**config.mk**
```make
export PLATFORM = ihp-sg13g2
export DESIGN_NAME = joypad_controller_flat
export DESIGN_NICKNAME = d
export VERILOG_FILES = /design/src/rtl/joypad_controller_if.sv /design/src/rtl/joypad_controller.sv /design/src/flat_wrapper.sv
export SDC_FILE = /design/constraint.sdc
export NUM_CORES = 1
export LEC_CHECK = 0
export BUFFER_PORTS_ARGS = -buffer_cell sg13g2_buf_2
export CAP_MARGIN = 20
export CORE_MARGIN = 20
export CORE_UTILIZATION = 52
export DETAILED_ROUTE_END_ITERATION = 6
export PLACE_DENSITY = 0.79
export SLEW_MARGIN = 0
export SYNTH_ARGS = -nofsm -noshare
export SYNTH_HDL_FRONTEND = slang
export SYNTH_SLANG_ARGS = --single-unit
```
**constraint.sdc**
```tcl
create_clock -name clk -period 2.71 [get_ports clk]
set_input_delay 0.4065 -clock clk [delete_from_list [all_inputs] [get_ports clk]]
set_output_delay 0.4065 -clock clk [all_outputs]
set_load 0.03 [all_outputs]
```
**src/rtl/joypad_controller_if.sv**
```systemverilog
// Peripheral bus bundle shared by the MMIO peripherals.
// The CPU side drives address/strobes/write data; a peripheral returns read data.
interface Bus_if;
  logic [15:0] addr;
  logic        read_en;
  logic        write_en;
  logic [7:0]  wdata;
  logic [7:0]  rdata;

  modport master (
    output addr, read_en, write_en, wdata,
    input  rdata
  );

  modport slave (
    input  addr, read_en, write_en, wdata,
    output rdata
  );

  // Same view as slave, under the name the peripherals use.
  modport Peripheral_side (
    input  addr, read_en, write_en, wdata,
    output rdata
  );
endinterface

```
**src/rtl/joypad_controller.sv**
```systemverilog
// P1/JOYP joypad register: synchronises and debounces eight raw buttons,
// decodes them through the P14/P15 select bits and pulses an interrupt
// whenever a visible P10-P13 line falls.
module joypad_controller #(
  parameter logic [15:0] JOYPAD_ADDR     = 16'hFF00,
  parameter int          SYNC_STAGES     = 2,   // must be at least 2
  parameter int          DEBOUNCE_CYCLES = 4    // 0 bypasses the filter
) (
  input  logic           clk,
  input  logic           reset_n,
  Bus_if.Peripheral_side bus,
  input  logic [7:0]     buttons,   // {start, select, b, a, down, up, left, right}
  output logic           joypad_irq
);

  // Counter is kept at least one bit wide so the bypass build still elaborates.
  localparam int             CNT_W   = (DEBOUNCE_CYCLES > 0) ? $clog2(DEBOUNCE_CYCLES + 1) : 1;
  localparam logic [CNT_W-1:0] CNT_LAST = CNT_W'(DEBOUNCE_CYCLES > 0 ? DEBOUNCE_CYCLES - 1 : 0);

  logic [7:0] w_sync;
  logic [7:0] w_deb;
  logic [3:0] w_low;
  logic [1:0] r_sel;
  logic [3:0] r_low_q;
  logic       r_irq;
  logic       w_sel_hit;
  logic       w_wr;
  logic       w_rd;
  logic       w_unused_wdata;

  genvar gi;
  generate
    for (gi = 0; gi < 8; gi++) begin : g_button
      logic [SYNC_STAGES-1:0] r_chain;
      logic                   r_deb;

      // Synchroniser chain: raw input enters at bit 0, stable copy leaves at the top.
      always_ff @(posedge clk or negedge reset_n) begin
        if (!reset_n) r_chain <= '0;
        else          r_chain <= {r_chain[SYNC_STAGES-2:0], buttons[gi]};
      end

      assign w_sync[gi] = r_chain[SYNC_STAGES-1];
      assign w_deb[gi]  = r_deb;

      if (DEBOUNCE_CYCLES == 0) begin : g_bypass
        // No filtering: the debounced state simply follows the synchroniser.
        always_ff @(posedge clk or negedge reset_n) begin
          if (!reset_n) r_deb <= 1'b0;
          else          r_deb <= w_sync[gi];
        end
      end else begin : g_filter
        logic [CNT_W-1:0] r_cnt;

        // Toggle the debounced state once the input has disagreed with it for
        // DEBOUNCE_CYCLES consecutive cycles; any agreement restarts the count.
        always_ff @(posedge clk or negedge reset_n) begin
          if (!reset_n) begin
            r_cnt <= '0;
            r_deb <= 1'b0;
          end else if (w_sync[gi] == r_deb) begin
            r_cnt <= '0;
          end else if (r_cnt == CNT_LAST) begin
            r_cnt <= '0;
            r_deb <= ~r_deb;
          end else begin
            r_cnt <= r_cnt + 1'b1;
          end
        end
      end
    end
  endgenerate

  assign w_sel_hit = (bus.addr == JOYPAD_ADDR);
  assign w_wr      = bus.write_en && w_sel_hit;
  assign w_rd      = bus.read_en && w_sel_hit;

  // Only wdata[5:4] is writable; the remaining bits are deliberately dropped.
  assign w_unused_wdata = ^{bus.wdata[7:6], bus.wdata[3:0]};

  // Select bits: 0 enables a group (bit0 = directions, bit1 = actions).
  always_ff @(posedge clk or negedge reset_n) begin
    if (!reset_n)  r_sel <= 2'b11;
    else if (w_wr) r_sel <= bus.wdata[5:4];
  end

  // Active-low line decode; both groups selected wire-AND together.
  always_comb begin
    w_low = 4'hF;
    if (!r_sel[0]) w_low = w_low & ~w_deb[3:0];
    if (!r_sel[1]) w_low = w_low & ~w_deb[7:4];
  end

  // Remember last cycle's lines and pulse on any 1->0 transition.
  always_ff @(posedge clk or negedge reset_n) begin
    if (!reset_n) begin
      r_low_q <= 4'hF;
      r_irq   <= 1'b0;
    end else begin
      r_low_q <= w_low;
      r_irq   <= |(r_low_q & ~w_low);
    end
  end

  assign joypad_irq = r_irq;
  assign bus.rdata  = w_rd ? {2'b11, r_sel, w_low} : 8'hFF;

endmodule

```
**src/flat_wrapper.sv**
```systemverilog
// flat-port wrapper written by rule: the top's interface ports become plain ports
module joypad_controller_flat 
#(
  parameter logic [15:0] JOYPAD_ADDR     = 16'hFF00,
  parameter int          SYNC_STAGES     = 2,                        
  parameter int          DEBOUNCE_CYCLES = 4                            
)
  (clk, reset_n, buttons, joypad_irq, bus_addr, bus_read_en, bus_write_en, bus_wdata, bus_rdata);
  Bus_if bus_i ();
  input  logic clk;
  input  logic reset_n;
  input  logic [7:0] buttons;
  output logic joypad_irq;
  input wire logic [$bits(bus_i.addr)-1:0] bus_addr;
  input wire logic [$bits(bus_i.read_en)-1:0] bus_read_en;
  input wire logic [$bits(bus_i.write_en)-1:0] bus_write_en;
  input wire logic [$bits(bus_i.wdata)-1:0] bus_wdata;
  output wire logic [$bits(bus_i.rdata)-1:0] bus_rdata;
  assign bus_i.addr = bus_addr;
  assign bus_i.read_en = bus_read_en;
  assign bus_i.write_en = bus_write_en;
  assign bus_i.wdata = bus_wdata;
  assign bus_rdata = bus_i.rdata;
  joypad_controller #(.JOYPAD_ADDR(JOYPAD_ADDR), .SYNC_STAGES(SYNC_STAGES), .DEBOUNCE_CYCLES(DEBOUNCE_CYCLES)) u_core (.clk(clk), .reset_n(reset_n), .bus(bus_i), .buttons(buttons), .joypad_irq(joypad_irq));
endmodule
```
**ihp-sg13g2_excerpts/config.mk**
```make
# Excerpt of ihp-sg13g2/config.mk
# A value set with ?= is a default, which the design's own settings replace.
export DONT_USE_CELLS += \
sg13g2_lgcp_1 \
sg13g2_sighold \
sg13g2_slgcp_1 \
sg13g2_dfrbp_2
export CORE_MARGIN ?= 17.5
export PLACE_DENSITY ?= 0.65
export MIN_ROUTING_LAYER    ?= Metal2
export MAX_ROUTING_LAYER    ?= Metal5
```
**ihp-sg13g2_excerpts/tech.lef**
```lef
# Excerpt of ihp-sg13g2/lef/sg13g2_tech.lef
LAYER Metal2
  TYPE ROUTING ;
  DIRECTION VERTICAL ;
  PITCH 0.48 ;
  WIDTH 0.20 ;
END Metal2
LAYER Metal3
  TYPE ROUTING ;
  DIRECTION HORIZONTAL ;
  PITCH 0.42 ;
  WIDTH 0.20 ;
END Metal3
LAYER Metal4
  TYPE ROUTING ;
  DIRECTION VERTICAL ;
  PITCH 0.48 ;
  WIDTH 0.20 ;
END Metal4
LAYER Metal5
  TYPE ROUTING ;
  DIRECTION HORIZONTAL ;
  PITCH 0.42 ;
  WIDTH 0.20 ;
END Metal5
# Excerpt of ihp-sg13g2/lef/sg13g2_stdcell.lef
SITE CoreSite
  CLASS CORE ;
  SIZE 0.48 BY 3.78 ;
END CoreSite
```
**ihp-sg13g2_excerpts/setRC.tcl**
```tcl
# Excerpt of ihp-sg13g2/setRC.tcl
# kohm/um and pF/um, for estimates until the routed wires are extracted.
set_layer_rc -layer Metal2 -resistance 2.53519E-03 -capacitance 1.69121E-04
set_layer_rc -layer Metal3 -resistance 1.54329E-03 -capacitance 1.82832E-04
set_layer_rc -layer Metal4 -resistance 6.31424E-04 -capacitance 1.66454E-04
set_layer_rc -layer Metal5 -resistance 6.84051E-04 -capacitance 8.57431E-05
set_wire_rc -signal -resistance 2.07259E-03 -capacitance 1.73072E-04
set_wire_rc -clock -resistance 2.48603E-03 -capacitance 1.44812E-04
```
**ihp-sg13g2_excerpts/cells.lib**
```liberty
/* Excerpt of the cell library that the flow read, with its values unchanged. It holds, for a
   selection of cell families, the type with the most instances after synthesis (run 1). It also
   covers part of the worst setup path after synthesis (run 1). Delay tables are given for some arcs
   of that path. Other cells, attributes and tables are omitted. */
/* ihp-sg13g2/lib/sg13g2_stdcell_typ_1p20V_25C.lib */
library (sg13g2_stdcell_typ_1p20V_25C) {
  delay_model : table_lookup;
  capacitive_load_unit (1,pf);
  leakage_power_unit : "1pW";
  time_unit : "1ns";
  voltage_unit : "1V";
  nom_temperature : 25;
  nom_voltage : 1.2;
  operating_conditions (sg13g2_stdcell_typ_1p20V_25C) {
    process : 1;
    temperature : 25;
    voltage : 1.2;
  }
  lu_table_template (TIMING_DELAY_7x7ds1) {
    variable_1 : input_net_transition;
    variable_2 : total_output_net_capacitance;
  }
  cell (sg13g2_dfrbpq_1) {
    area : 48.9888;
    cell_leakage_power : 510.516;
    pin (Q) {
      direction : "output";
      function : "IQ";
    }
    pin (CLK) {
      direction : "input";
      capacitance : 0.00276968;
      rise_capacitance : 0.00296935;
      fall_capacitance : 0.00253673;
    }
    pin (D) {
      direction : "input";
      capacitance : 0.00141962;
      rise_capacitance : 0.00140953;
      fall_capacitance : 0.00142972;
    }
    pin (RESET_B) {
      direction : "input";
      capacitance : 0.00508666;
      rise_capacitance : 0.00509659;
      fall_capacitance : 0.00507838;
    }
    ff (IQ,IQN) {
      clear : "RESET_B'";
      clocked_on : "CLK";
      next_state : "D";
    }
  }
  cell (sg13g2_nand2b_1) {
    area : 9.072;
    pin (Y) {
      direction : "output";
      function : "!(!A_N*B)";
      timing () {
        related_pin : "A_N";
        timing_sense : positive_unate;
        timing_type : combinational;
        cell_fall (TIMING_DELAY_7x7ds1) {
          index_1 ("0.0186, 0.0966, 0.174, 0.3294, 0.6408, 1.263, 2.5074");
          index_2 ("0.001, 0.0234, 0.039, 0.0648, 0.108, 0.18, 0.3");
          values ( \
            "0.0626503, 0.158686, 0.222765, 0.32854, 0.505194, 0.799829, 1.29049", \
            "0.0948581, 0.191487, 0.25572, 0.361616, 0.538731, 0.83314, 1.32399", \
            "0.11484, 0.211766, 0.276001, 0.381948, 0.558875, 0.853438, 1.34449", \
            "0.142651, 0.240671, 0.305152, 0.411212, 0.588038, 0.882696, 1.37386", \
            "0.179495, 0.280579, 0.34457, 0.450354, 0.627321, 0.922105, 1.41301", \
            "0.224471, 0.333789, 0.397423, 0.502937, 0.67897, 0.973889, 1.46451", \
            "0.27708, 0.403655, 0.467955, 0.573956, 0.750569, 1.04411, 1.53455" \
          );
        }
      }
    }
    pin (A_N) {
      direction : "input";
      capacitance : 0.00224218;
      rise_capacitance : 0.0022721;
      fall_capacitance : 0.00221226;
    }
    pin (B) {
      direction : "input";
      capacitance : 0.00302537;
      rise_capacitance : 0.00314371;
      fall_capacitance : 0.00290704;
    }
  }
  cell (sg13g2_nor2_1) {
    area : 7.2576;
    cell_leakage_power : 82.9235;
    pin (Y) {
      direction : "output";
      function : "!(A+B)";
    }
    pin (A) {
      direction : "input";
      capacitance : 0.00304068;
      rise_capacitance : 0.00301218;
      fall_capacitance : 0.00306918;
    }
    pin (B) {
      direction : "input";
      capacitance : 0.00291906;
      rise_capacitance : 0.00299277;
      fall_capacitance : 0.00284534;
    }
  }
  cell (sg13g2_nor4_2) {
    area : 21.7728;
    pin (Y) {
      direction : "output";
      function : "!(A+B+C+D)";
      timing () {
        related_pin : "A";
        timing_sense : negative_unate;
        timing_type : combinational;
        cell_rise (TIMING_DELAY_7x7ds1) {
          index_1 ("0.0186, 0.0966, 0.174, 0.3294, 0.6408, 1.263, 2.5074");
          index_2 ("0.001, 0.0468, 0.078, 0.1296, 0.216, 0.36, 0.6");
          values ( \
            "0.111204, 0.386114, 0.570494, 0.875226, 1.38517, 2.23498, 3.65122", \
            "0.13666, 0.41212, 0.597162, 0.9026, 1.41326, 2.26325, 3.67965", \
            "0.153314, 0.431654, 0.616906, 0.92241, 1.43355, 2.28362, 3.69974", \
            "0.175937, 0.465974, 0.651832, 0.95763, 1.47227, 2.31937, 3.73643", \
            "0.202236, 0.523651, 0.715443, 1.02435, 1.53574, 2.3867, 3.80406", \
            "0.226634, 0.61119, 0.819002, 1.14323, 1.66535, 2.51877, 3.93516", \
            "0.251214, 0.738489, 0.981652, 1.3404, 1.89618, 2.77534, 4.20275" \
          );
        }
      }
    }
    pin (A) {
      direction : "input";
      capacitance : 0.00575888;
      rise_capacitance : 0.00569235;
      fall_capacitance : 0.0058254;
    }
    pin (B) {
      direction : "input";
      capacitance : 0.00571716;
      rise_capacitance : 0.00569981;
      fall_capacitance : 0.0057345;
    }
    pin (C) {
      direction : "input";
      capacitance : 0.00567206;
      rise_capacitance : 0.00570015;
      fall_capacitance : 0.00564397;
    }
    pin (D) {
      direction : "input";
      capacitance : 0.00553397;
      rise_capacitance : 0.00571868;
      fall_capacitance : 0.00534926;
    }
  }
  cell (sg13g2_or4_1) {
    area : 14.5152;
    pin (X) {
      direction : "output";
      function : "(A+B+C+D)";
      timing () {
        related_pin : "B";
        timing_sense : positive_unate;
        timing_type : combinational;
        cell_fall (TIMING_DELAY_7x7ds1) {
          index_1 ("0.0186, 0.0966, 0.174, 0.3294, 0.6408, 1.263, 2.5074");
          index_2 ("0.001, 0.0234, 0.039, 0.0648, 0.108, 0.18, 0.3");
          values ( \
            "0.181325, 0.268258, 0.309495, 0.371542, 0.469797, 0.630878, 0.897487", \
            "0.207851, 0.294941, 0.336359, 0.39829, 0.496781, 0.65741, 0.924235", \
            "0.227657, 0.315357, 0.35701, 0.419156, 0.517663, 0.678368, 0.945088", \
            "0.258387, 0.349032, 0.391333, 0.45422, 0.553224, 0.714335, 0.981001", \
            "0.302247, 0.398725, 0.442148, 0.507058, 0.606433, 0.768389, 1.03559", \
            "0.357029, 0.466293, 0.512459, 0.57855, 0.680087, 0.842298, 1.10993", \
            "0.432133, 0.563084, 0.615348, 0.686853, 0.790873, 0.955316, 1.22272" \
          );
        }
      }
    }
    pin (A) {
      direction : "input";
      capacitance : 0.00258785;
      rise_capacitance : 0.00260102;
      fall_capacitance : 0.00257468;
    }
    pin (B) {
      direction : "input";
      capacitance : 0.00249715;
      rise_capacitance : 0.00253225;
      fall_capacitance : 0.00246206;
    }
    pin (C) {
      direction : "input";
      capacitance : 0.00246439;
      rise_capacitance : 0.00251537;
      fall_capacitance : 0.00241342;
    }
    pin (D) {
      direction : "input";
      capacitance : 0.00238229;
      rise_capacitance : 0.00248657;
      fall_capacitance : 0.00227801;
    }
  }
  cell (sg13g2_xnor2_1) {
    area : 14.5152;
    cell_leakage_power : 194.767;
    pin (Y) {
      direction : "output";
      function : "!(A^B)";
    }
    pin (A) {
      direction : "input";
      capacitance : 0.00562179;
      rise_capacitance : 0.00565498;
      fall_capacitance : 0.0055886;
    }
    pin (B) {
      direction : "input";
      capacitance : 0.00508831;
      rise_capacitance : 0.00510961;
      fall_capacitance : 0.00506701;
    }
  }
}
```
## Yosys cells after proc, flatten, opt, wreduce, memory -nomap -nowiden

Index checks and enable logic that the tools add are counted.

| word-level totals | value |
|---|---|
| register bits after elaboration | 55 |
| bits of input ports | 36 |
| output and inout port bits | 9 |

| operators by class | value |
|---|---|
| add/sub/neg operators | 8 |
| eq/ne operators | 17 |
| multiplexer cells | 19 |
| bitwise gates (word level) | 21 |
| reductions and logical operators | 11 |

Operator list:

| kind | count |
|---|---|
| two-way mux 3 bit | 16 |
| adder 3 x 1 -> 3 bit (second input constant) | 8 |
| == test 3 x 2 -> 1 bit (second input constant) | 8 |
| == test 16 bit (second input constant) | 1 |
| NOT 1 bit | 16 |
| AND reduction 2 bit | 8 |
| NOT 4 bit | 3 |
| AND 4 bit | 2 |
| == test 1 bit | 8 |
| two-way mux 4 bit | 2 |
| two-way mux 6 bit | 1 |
| OR reduction 4 bit | 1 |
| logical AND 1 bit | 2 |

## Logic depth before layout (Yosys ltp)

Gate-level depths: netlist (run 1).

| depth | value |
|---|---|
| depth after elaboration | 7 |
| gate-level depth with buffers | 4 |

## Worst setup path after synthesis (run 1)

No wires, ideal clock.

| timing path | value |
|---|---|
| path type | in2out |
| from | in bus_addr[2] |
| to | out bus_rdata[0] |
| arrival | 1.159 ns |
| data required time | 2.304 ns |
| setup slack | 1.144 ns |
| stages on the path | 4 |
| path buffers | 0 |
| cells stage by stage | nor4_2 > nand4_1 > or4_1 > nand2b_1 |

| between the ends | value |
|---|---|
| longest elaborated chain between the ends | 3 |

Ends and longest elaborated chain:

| item | line | source |
|---|---|---|
| start: declaration | flat_wrapper.sv:14 | `input wire logic [$bits(bus_i.addr)-1:0] bus_addr;` |
| == test 16 bit | joypad_controller.sv:74 | `assign w_sel_hit = (bus.addr == JOYPAD_ADDR);` |
| logical AND 1 bit | joypad_controller.sv:76 | `assign w_rd = bus.read_en && w_sel_hit;` |
| two-way mux 6 bit | joypad_controller.sv:106 | `assign bus.rdata = w_rd ? {2'b11, r_sel, w_low} : 8'hFF;` |
| end: declaration | flat_wrapper.sv:18 | `output wire logic [$bits(bus_i.rdata)-1:0] bus_rdata;` |

Every way passes these cells.

## Worst setup path in the final report (run 1)

| timing path | value |
|---|---|
| from | in bus_addr[2] |
| to | out bus_rdata[5] |

The elaborated chain is that of the path after synthesis.

## Cells and area after synthesis (run 1), for the excerpt's cell types

Cells by type:

| cell type | count | total area (µm²) |
|---|---|---|
| dfrbpq_1 | 55 | 2694.4 |
| nor2_1 | 37 | 268.5 |
| xnor2_1 | 16 | 232.2 |
| nand2b_1 | 4 | 36.3 |
| nor4_2 | 2 | 43.5 |
| or4_1 | 2 | 29.0 |
| types not in the excerpt (8) | 50 | 478.9 |
| all cells | 166 | 3782.9 |

## Slew, load and delay along the worst setup path after synthesis (run 1)

No wires, ideal clock.

| launch | value |
|---|---|
| path type | in2out |
| arrival at the input port | 0.4065 ns |

Arc by arc:

| cell type | timing arc | edges | input transition (ns) | fanout | load capacitance (pF) | arc delay (ns) | output arrival (ns) |
|---|---|---|---|---|---|---|---|
| nor4_2 | A -> Y | fall -> rise | 0.0000 | 1 | 0.0031 | 0.1180 | 0.5245 |
| nand4_1 | C -> Y | rise -> fall | 0.0888 | 2 | 0.0082 | 0.1607 | 0.6852 |
| or4_1 | B -> X | fall -> fall | 0.1292 | 6 | 0.0133 | 0.2643 | 0.9495 |
| nand2b_1 | A_N -> Y | fall -> fall | 0.0754 | 1 | 0.0300 | 0.2097 | 1.1592 |

| at the end point | value |
|---|---|
| arrival | 1.1592 ns |
| data required time | 2.3035 ns |
| setup slack | 1.1443 ns |

==> flow_metrics.env, run 1 <==
export IMPL_clk_latency_ns=0.22
export IMPL_max_stage_delay_ns=0.32
export IMPL_coreArea_mm2=0.006744
export IMPL_max_freq_mhz=564.3
export IMPL_vdd_drop_max_mv=2.505
export IMPL_max_clock_path_buffers=2
export IMPL_drv_fanout=0
export IMPL_viasPerCell=5.639
export IMPL_setup_viol=0
export IMPL_netSwitchingFraction=0.1745
export IMPL_root_buffer="buf_4"
export IMPL_synth_cell_area_mm2=0.003783
export IMPL_layout_drive_gt1_share=0.2146
export IMPL_timing_final_crit_period_ns=1.772
export IMPL_seqPwrFrac=0.740
export IMPL_cts_buffers=9
export IMPL_endpoint_kind="primary output"
export IMPL_crit_cells=6
export IMPL_routed_via_count=1235
export IMPL_ys_types=14
export IMPL_holdPathStages=0
export IMPL_area_growth_pct=13.57
export IMPL_cp_num_buf_inv=2
export IMPL_gr_total_overflow=0
export IMPL_synth_warnings=1
export IMPL_postCtsSetupBuffers=0
export IMPL_p_clk_frac=0.148
export IMPL_worstSetupPathType="in -> out"
export IMPL_postCtsHoldBufs=0
export IMPL_grt_pass1_wl_um=8712
export IMPL_post_dp_hpwl_um=4323
export IMPL_required_ns=2.30
export IMPL_worstPathArrival_ns=1.37
export IMPL_drc_errors=0
export IMPL_synth_top_cells_by_area="dfrbpq_1 71%, nor2_1 7.1%, xnor2_1 6.1%"
export IMPL_taps=0
export IMPL_synth_top_area_cell="dfrbpq_1"
export IMPL_cpMostUsedCell="buf_2"
export IMPL_yosysTopAreaCellShare=0.7123
export IMPL_period_share=0.6540
export IMPL_synth_cells=166
export IMPL_critPathTopFamily="simple AND/OR/NAND/NOR gates"
export IMPL_nNetsFinal=256
export IMPL_post_drt_wl_per_cell_um=24.50
export IMPL_finalNonFillerCells=219
export IMPL_switching_power_uw=329.2
export IMPL_gp_congestion=0.5846
export IMPL_dieArea_mm2=0.01570
export IMPL_setup_ws_ns=0.9378
export IMPL_final_hold_viol_count=0
export IMPL_pre_cts_slack_ns=0.9243
export IMPL_die_x_um=125.3
export IMPL_antenna_cells=0
export IMPL_leakagePower_nw=179.7
export IMPL_rows=21
export IMPL_initial_core_util=0.5609
export IMPL_critPathSlowestCell="or4_1"
export IMPL_drt_pass1_iterations=4
export IMPL_outcome="finished, final reports clean"
export IMPL_worstPathMaxFanout=6
export IMPL_grt_max_degree=9
export IMPL_yosysSeqAreaShare=0.7123
export IMPL_grt_pass1_vias=1389
export IMPL_fill_cells=312
export IMPL_cts_resized=0
export IMPL_routed_wl_um=5365
export IMPL_worst_pin_slew_ns=0.2254
export IMPL_path_cells="buf_2 -> nor4_2 -> nand4_1 -> or4_1 -> or2_1 -> buf_2"
export IMPL_ys_seq_elements=55
export IMPL_antenna_found_initial=0
export IMPL_drtAntennaViolNets=0
export IMPL_setup_tns_ns=0
export IMPL_rsz0062_at_grt="false"
export IMPL_final_max_slew_viol_count=0
export IMPL_cts_sinks=55
export IMPL_whs_ns=0.2002
export IMPL_max_cap_viol_count=0
export IMPL_io_pins=45
export IMPL_cp_start_kind="input port"
export IMPL_gr_usage_all_layers=0.05052
export IMPL_p_int_mw=1.557
export IMPL_reg2reg_depth=3
export IMPL_timing_hold_worst_class="reg -> reg"
export IMPL_maxSlewHeadroom=0.9101
export IMPL_h_tree_depth=3
export IMPL_fin_util=0.6371
export IMPL_drt_iter0_markers=55
export IMPL_clk_pin_slew_ns=0.05
export IMPL_syn_area_per_cell_um2=22.79
export IMPL_startpoint="bus_addr[2]"
export IMPL_power_density_mw_per_mm2=439.1
export IMPL_pwr_share_comb=0.113
export IMPL_min_delay_start="u_core.g_button[3].r_chain[0]$_DFF_PN0_"
export IMPL_fin_skew_ns=0.005584
export IMPL_r2r_start="u_core.r_sel[1]$_DFFE_PN1P_"
export IMPL_port_buffers=36
export IMPL_die_h_um=125.3
export IMPL_dp_cells=209
export IMPL_cts_tree="built"
-- area by class of cell --
| type | instances | area [um2] | share of cell area |
|---|---|---|---|
| multi-input combinational | 96 | 1002 | 0.2331 |
| clock inverter | 1 | 5.443 | 0.001267 |
| inverter | 12 | 65.32 | 0.01520 |
| clock buffer | 9 | 130.6 | 0.03041 |
| tie | 2 | 14.52 | 0.003378 |
| sequential | 55 | 2694 | 0.6271 |
| timing repair buffer | 44 | 384.7 | 0.08953 |
-- Yosys cell counts, drive strengths merged --
library cell   n
inv           12
nand2b         4
nor4           2
nand4          3
tiehi          1
a22oi          4
nor2          37
or2            2
nand2         16
or4            2
mux2          10
dfrbpq        55
buf            2
xnor2         16
-- cells by family after synthesis --
group / Yosys count / synth area share
simple gates: 66 / 0.1439
flops: 55 / 0.7123
xor+xnor: 16 / 0.06139
buf+inv: 14 / 0.02110
mux: 10 / 0.04796
compound gates: 4 / 0.01147
other cells: 1 / 0.001919
-- cells in the final DEF (no fill, tap or decap) --
master and count:
nor4_2 2, nand4_1 3, nor2_1 37, or4_1 2
a22oi_1 4, xnor2_1 16, tiehi 2, mux2_1 10
or2_1 2, buf_4 9, buf_1 8, nand2b_1 4
buf_2 36, inv_1 13, nand2_1 16, dfrbpq_1 55
-- power by group through the flow --
stage | registers (mW) | logic, mW | clock network [mW]
floorplan | 1.39 | 0.161 | 0
global placement | 1.40 | 0.198 | 0
detailed placement | 1.41 | 0.213 | 0
CTS | 1.40 | 0.215 | 0.287
global route | 1.41 | 0.241 | 0.308
finish | 1.40 | 0.213 | 0.278
-- registers in the layout, summed over array words and instances, names as in the netlist --
| signal | flops |
|---|---|
| u_core.g_button.r_chain | 16 |
| u_core.r_low_q | 4 |
| u_core.g_button.g_filter.r_cnt | 24 |
| u_core.joypad_irq | 1 |
| u_core.r_sel | 2 |
| u_core.g_button.r_deb | 8 |
-- per-layer routing --
metal / vias up / wire length, um / GRT usage
Metal1: 681 / - / -
Metal2: 548 / 2919 / 0.1227
Metal3: 6 / 2421 / 0.08407
Metal4: 0 / 23 / 0
Metal5: - / 0 / 0
-- stage by stage --
stage	power, mW	area, um2
after floorplan	1.550	3790
after global placement	1.601	4160
after detailed placement	1.624	4160
after CTS	1.899	4297
after global routing	1.959	4297
final	1.887	4297
-- final timing paths --
path	endpoint	slack, ns
worst min register to register	u_core.g_button[3].r_chain[1]$_DFF_PN0_	0.20
max in group asynchronous	u_core.g_button[2].r_chain[1]$_DFF_PN0_	1.64
worst max-delay path	bus_rdata[5]	0.94
worst min-delay path	u_core.g_button[3].r_chain[1]$_DFF_PN0_	0.20
worst max register to register	u_core.joypad_irq$_DFF_PN0_	1.96
min in group asynchronous	u_core.g_button[3].g_filter.r_cnt[0]$_DFF_PN0_	0.39
Power figures use the tool's default switching activity.
==> inputs of run 2 (changes only) <==
ABC_AREA = 1   (was default)
CORE_UTILIZATION = 49   (was 52)
PLACE_DENSITY = 0.77   (was 0.79)
clock period = 1.5 ns   (was 2.71 ns; I/O delays follow)
==> run 2 against run 1 <==
Net effect: cell count grew 18%; utilization decreased by 6.0 points; non-clock buffer count up 5; worst hold slack worse by 0.13 ns; count of clock-buffer cells in the layout unchanged.
==> flow_metrics.env, run 2 <==
export IMPL_outcome="finished, final reports clean"
export IMPL_ys_seq_elements=55
export IMPL_ys_types=20
export IMPL_io_pins=45
export IMPL_drt_pass1_iterations=4
export IMPL_synth_cells=201
export IMPL_postCtsSetupBuffers=0
export IMPL_synthMostInstantiatedCell="dfrbpq_1"
export IMPL_worstPathArrival_ns=0.96
export IMPL_worstPathMaxFanout=6
export IMPL_final_hold_viol_count=0
export IMPL_worstSetupPathType="in -> out"
export IMPL_die_h_um=129.8
export IMPL_grt_pass1_vias=1390
export IMPL_cpMostUsedCell="buf_2"
export IMPL_reg2reg_depth=4
export IMPL_post_dp_hpwl_um=4182
export IMPL_timing_final_crit_period_ns=1.189
export IMPL_holdPathStages=1
export IMPL_layout_commonest_cell="dfrbpq_1"
export IMPL_routed_via_count=1318
export IMPL_timing_rr_end="u_core.joypad_irq$_DFF_PN0_"
export IMPL_drv_fanout=0
export IMPL_coreArea_mm2=0.007762
export IMPL_synthSimpleGateAreaFrac=0.1810
export IMPL_maxSlewHeadroom=0.9138
export IMPL_netSwitchingFraction=0.1828
export IMPL_endpoint_kind="primary output"
export IMPL_gr_usage_all_layers=0.04661
export IMPL_drtAntennaViolNets=0
export IMPL_pwr_share_comb=0.118
export IMPL_largest_reg_flops=24
export IMPL_p_clk_frac=0.147
export IMPL_post_drt_wl_per_cell_um=20.23
export IMPL_synth_xor_area_share=0.05512
export IMPL_initial_core_util=0.5089
export IMPL_min_to="u_core.g_button[2].r_chain[0]$_DFF_PN0_"
export IMPL_taps=0
export IMPL_max_cap_viol_count=0
export IMPL_drc_errors=0
export IMPL_drt_iter0_markers=66
export IMPL_dieArea_mm2=0.01684
export IMPL_min_delay_start="buttons[2]"
export IMPL_setup_tns_ns=0
export IMPL_gr_total_overflow=0
export IMPL_port_buffers=36
export IMPL_r2r_start="u_core.r_sel[0]$_DFFE_PN1P_"
export IMPL_seqPwrFrac=0.735
export IMPL_final_max_slew_viol_count=0
export IMPL_antenna_found_initial=0
export IMPL_die_x_um=129.8
export IMPL_rows=23
export IMPL_cts_tree="built"
export IMPL_worst_pin_slew_ns=0.2162
export IMPL_max_clock_path_buffers=2
export IMPL_clk_pin_slew_ns=0.05
export IMPL_synthTopCellsByCount="55 x dfrbpq_1, 36 x inv_1, 19 x nand2_1"
export IMPL_nNetsFinal=295
export IMPL_leakagePower_nw=226.1
export IMPL_grt_pass1_wl_um=8618
export IMPL_yosysTopAreaCellShare=0.6821
export IMPL_reg_top3="u_core.g_button.g_filter.r_cnt: 24 flops, u_core.g_button.r_chain: 16 flops, u_core.g_button.r_deb: 8 flops"
export IMPL_layout_drive_gt1_share=0.2519
export IMPL_required_ns=1.27
export IMPL_clk_latency_ns=0.23
export IMPL_path_cells="buf_2 -> nor2_1 -> nand2_1 -> nor2_2 -> and3_1 -> nand2_2 -> buf_2"
export IMPL_timing_hold_worst_class="in -> reg"
export IMPL_antenna_cells=0
export IMPL_grt_max_degree=9
export IMPL_critPathSlowestCell="and3_1"
export IMPL_yosysSeqAreaShare=0.6821
export IMPL_p_int_mw=2.794
export IMPL_switching_power_uw=625.0
export IMPL_routed_wl_um=5219
export IMPL_cts_sinks=55
export IMPL_gp_congestion=0.4768
export IMPL_setup_viol=0
export IMPL_vdd_drop_max_mv=3.340
export IMPL_max_freq_mhz=841.1
export IMPL_whs_ns=0.07493
export IMPL_syn_area_per_cell_um2=19.65
export IMPL_area_growth_pct=13.37
export IMPL_fin_skew_ns=0.005370
export IMPL_top_register="u_core.g_button.g_filter.r_cnt"
export IMPL_cts_resized=0
export IMPL_h_tree_depth=3
export IMPL_r2r_slack_ns=0.70
export IMPL_viasPerCell=5.109
export IMPL_rsz0062_at_grt="false"
export IMPL_synth_top_cells_by_area="dfrbpq_1 68%, inv_1 5.0%, nor3_1 3.7%"
export IMPL_ys_flop_type="dfrbpq_1"
export IMPL_layout_common_cells="55 x dfrbpq_1, 37 x inv_1, 37 x buf_2"
export IMPL_synth_cell_area_mm2=0.003950
export IMPL_period_share=0.7926
export IMPL_synth_compound_area_share=0.01698
export IMPL_synth_warnings=1
export IMPL_cp_start_kind="input port"
export IMPL_power_density_mw_per_mm2=763.5
export IMPL_max_stage_delay_ns=0.26
export IMPL_postCtsHoldBufs=0
export IMPL_cts_buffers=9
export IMPL_synth_comb_area_leader="simple AND/OR/NAND/NOR gates"
export IMPL_root_buffer="buf_4"
export IMPL_synth_top_area_cell="dfrbpq_1"
export IMPL_synthMuxAreaShare=0
-- run 2: worst max-delay path, delay by kind of cell --
| kind | cells | cell delay [ns] |
|---|---|---|
| simple gates | 5 | 0.55 |
| buf+inv | 2 | 0.19 |
-- run 2: cells by family (layout without fill, tap and decap cells) --
kind of cell / Yosys count / after routing
buffers and inverters: 41 / 97
other: 1 / 2
AOI/OAI and AO/OA: 7 / 7
xor gates and xnor gates: 15 / 15
and+or+nand+nor: 82 / 82
DFF: 55 / 55
-- run 2: final cells by class --
type	count	area (um2)
fillers	409	3284
tie cells	2	14.52
clock buffers	9	130.6
clock inverters	1	5.443
repair buffers	49	422.8
flip-flops and latches	55	2694
inverters	38	210.5
multi-input cells	104	999.7
-- run 2: power by group through the flow --
stage	Combinational, mW	Clock [mW]	Sequential, mW
floorplan	0.299	0	2.51
finish	0.405	0.502	2.51
global placement	0.385	0	2.53
global route	0.465	0.570	2.53
detailed placement	0.403	0	2.55
CTS	0.413	0.526	2.51
-- run 2: worst max path at each step --
stage	slack (ns)	startpoint	end
6_report	0.31	bus_addr[2]	bus_rdata[0]
5_1_grt	0.23	bus_addr[2]	bus_rdata[0]
4_1_cts	0.30	bus_addr[2]	bus_rdata[0]
3_5_place_dp	0.30	bus_addr[2]	bus_rdata[0]
3_3_place_gp	0.31	bus_addr[2]	bus_rdata[1]
2_1_floorplan	0.54	bus_addr[2]	bus_rdata[0]
-- run 2: through the flow --
stage / setup WS (ns) / utilization / std cells / instance area (um2) / total power [mW]
final: 0.3111 / 0.5769 / 258 / 4478 / 3.419
after global routing: 0.2287 / 0.5769 / 258 / 4478 / 3.569
after CTS: 0.3002 / 0.5769 / 258 / 4478 / 3.454
after detailed placement: 0.3013 / 0.5594 / 248 / 4342 / 2.948
after global placement: 0.3121 / 0.5594 / 248 / 4342 / 2.912
after floorplan: 0.5401 / - / 202 / 3957 / 2.809
-- run 2: per-layer routing --
layer / up-vias / routed length (um) / GRT usage
Metal5: - / 0 / 0
Metal4: 0 / 7 / 0
Metal3: 4 / 1791 / 0.06196
Metal2: 540 / 3421 / 0.1343
Metal1: 774 / - / -
==> inputs of run 3 (changes only) <==
CORE_UTILIZATION = 52   (was 49)
PLACE_DENSITY = 0.78   (was 0.77)
clock period = 1.1 ns   (was 1.5 ns; I/O delays follow)
==> run 3 against run 2 <==
Net effect: routed wire length up 3.0%; total power up 37%; utilization up 6.4 points; critical endpoint is now bus_rdata[3]; register-to-register slack worse by 0.35 ns; cell area up 3.4%.
==> flow_metrics.env, run 3 (synthesized netlist as in run 2, its figures left out) <==
export IMPL_routed_via_count=1345
export IMPL_reg_top3="u_core.g_button.g_filter.r_cnt: 24 flops, u_core.g_button.r_chain: 16 flops, u_core.g_button.r_deb: 8 flops"
export IMPL_pwr_share_comb=0.121
export IMPL_cts_buffers=9
export IMPL_h_tree_depth=3
export IMPL_layout_commonest_cell="dfrbpq_1"
export IMPL_rsz0062_at_grt="false"
export IMPL_area_growth_pct=17.23
export IMPL_dieArea_mm2=0.01617
export IMPL_seqPwrFrac=0.732
export IMPL_cp_num_buf_inv=2
export IMPL_viasPerCell=5.037
export IMPL_r2r_slack_ns=0.35
export IMPL_antenna_cells=0
export IMPL_min_to="u_core.g_button[0].r_chain[0]$_DFF_PN0_"
export IMPL_leakagePower_nw=188.8
export IMPL_die_x_um=127.2
export IMPL_vdd_drop_max_mv=8.920
export IMPL_post_dp_hpwl_um=4281
export IMPL_path_cells="buf_2 -> nor2_1 -> nand2_1 -> nor2_2 -> and3_2 -> nand2_2 -> buf_2"
export IMPL_setup_tns_ns=0
export IMPL_top_register="u_core.g_button.g_filter.r_cnt"
export IMPL_max_clock_path_buffers=2
export IMPL_taps=0
export IMPL_gr_total_overflow=0
export IMPL_max_cap_viol_count=0
export IMPL_root_buffer="buf_4"
export IMPL_final_max_slew_viol_count=0
export IMPL_required_ns=0.94
export IMPL_p_int_mw=3.823
export IMPL_timing_rr_end="u_core.joypad_irq$_DFF_PN0_"
export IMPL_cpMostUsedCell="buf_2"
export IMPL_rows=22
export IMPL_worstPathArrival_ns=0.84
export IMPL_grt_max_degree=9
export IMPL_maxSlewHeadroom=0.9207
export IMPL_layout_common_cells="53 x dfrbpq_1, 36 x inv_1, 36 x buf_2"
export IMPL_drtAntennaViolNets=0
export IMPL_drt_pass1_iterations=4
export IMPL_io_pins=45
export IMPL_min_delay_start="buttons[0]"
export IMPL_max_freq_mhz=997.4
export IMPL_critPathTopFamily="simple AND/OR/NAND/NOR gates"
export IMPL_holdPathStages=1
export IMPL_r2r_start="u_core.r_sel[0]$_DFFE_PN1P_"
export IMPL_fin_util=0.6409
export IMPL_post_drt_wl_per_cell_um=20.13
export IMPL_drt_iter0_markers=39
export IMPL_worst_pin_slew_ns=0.1989
export IMPL_critPathSlowestCell="and3_2"
export IMPL_cp_start_kind="input port"
export IMPL_port_buffers=36
export IMPL_clk_pin_slew_ns=0.04
export IMPL_netSwitchingFraction=0.1842
export IMPL_fin_skew_ns=0.003988
export IMPL_max_stage_delay_ns=0.22
export IMPL_grt_pass1_vias=1456
export IMPL_grt_pass1_wl_um=8661
export IMPL_clk_latency_ns=0.23
export IMPL_drv_fanout=0
export IMPL_initial_core_util=0.5467
export IMPL_p_clk_frac=0.146
export IMPL_gp_congestion=0.4880
export IMPL_power_density_mw_per_mm2=1012
export IMPL_setup_viol=0
export IMPL_timing_final_crit_period_ns=1.003
export IMPL_endpoint_kind="primary output"
export IMPL_routed_wl_um=5376
export IMPL_drc_errors=0
export IMPL_gr_usage_all_layers=0.05001
export IMPL_switching_power_uw=863.1
export IMPL_worstPathMaxFanout=6
export IMPL_coreArea_mm2=0.007225
export IMPL_outcome="finished, final reports clean"
export IMPL_worstSetupPathType="in -> out"
export IMPL_reg2reg_depth=5
export IMPL_final_hold_viol_count=0
export IMPL_die_h_um=127.2
export IMPL_period_share=0.9115
export IMPL_cts_sinks=55
export IMPL_nNetsFinal=304
export IMPL_antenna_found_initial=0
export IMPL_largest_reg_flops=24
export IMPL_cts_tree="built"
export IMPL_timing_hold_worst_class="in -> reg"
export IMPL_layout_drive_gt1_share=0.2697
## run 3: cell types whose count changed in the layout (fill, tap and decap cells not counted), sizes merged
cell	delta
buf	+4
dlygate4sd3	+5
## run 3: what timing repair did
item	4_1_cts	5_1_grt
pin swaps	4	3
hold buffers	0	5
hold endpoints to repair	0	5
setup buffers	4	1
resized for setup	0	7
setup endpoints to repair	4	6
## run 3: how the worst max path moves through the flow
| stage | cells after the start | startpoint | end |
|---|---|---|---|
| 6_report | 7 | bus_addr[2] | bus_rdata[3] |
| 5_1_grt | 7 | bus_addr[2] | bus_rdata[5] |
| 4_1_cts | 4 | u_core.r_sel[0]$_DFFE_PN1P_ | bus_rdata[1] |
| 3_5_place_dp | 8 | bus_addr[15] | bus_rdata[0] |
| 3_3_place_gp | 7 | bus_addr[2] | bus_rdata[2] |
| 2_1_floorplan | 6 | bus_addr[2] | bus_rdata[0] |
## run 3: layout make-up
type,instances,area (um2)
clock buffers,9,130.6
clock inverters,1,5.443
fillers,350,2595
inverters,38,212.3
multi-input cells,104,999.7
flip-flops and latches,55,2698
tie cells,2,14.52
repair buffers,58,569.7
## run 3: worst reg2reg max path: cells and delay by family, from the launching register on
family / cells / stage delay, ns
buffers and inverters: 2 / 0.16
flip-flops: 1 / 0.21
AO/OA/AOI/OAI: 2 / 0.21
AND/OR/NAND/NOR: 1 / 0.04
## run 3: routing by layer
layer	track usage	part of all wire	routed length [um]	vias up
Metal5	0	0	0	-
Metal4	0	0.010	56	0
Metal3	0.06866	0.35	1864	12
Metal2	0.1407	0.64	3455	541
Metal1	-	-	-	792
## run 3: power groups by stage
| stage | Clock (mW) | Combinational, mW | Sequential, mW |
|---|---|---|---|
| 2_1_floorplan | 0 | 0.408 | 3.42 |
| 3_3_place_gp | 0 | 0.527 | 3.45 |
| 3_5_place_dp | 0 | 0.562 | 3.47 |
| 4_1_cts | 0.714 | 0.567 | 3.44 |
| 5_1_grt | 0.776 | 0.648 | 3.46 |
| 6_report | 0.685 | 0.569 | 3.43 |
## run 3: per-stage QoR
stage | setup slack [ns] | hold WS, ns | power [mW] | instances | area [um2]
global route | 0.001434 | 0.0009527 | 4.887 | 267 | 4630
global placement | 0.03137 | 0.1837 | 3.977 | 247 | 4355
floorplan | 0.2601 | 0.1836 | 3.830 | 202 | 3957
detailed placement | 0.02460 | 0.1842 | 4.036 | 247 | 4355
finish | 0.09739 | 0.02642 | 4.686 | 267 | 4630
CTS | 0.01659 | 0.006748 | 4.720 | 261 | 4520
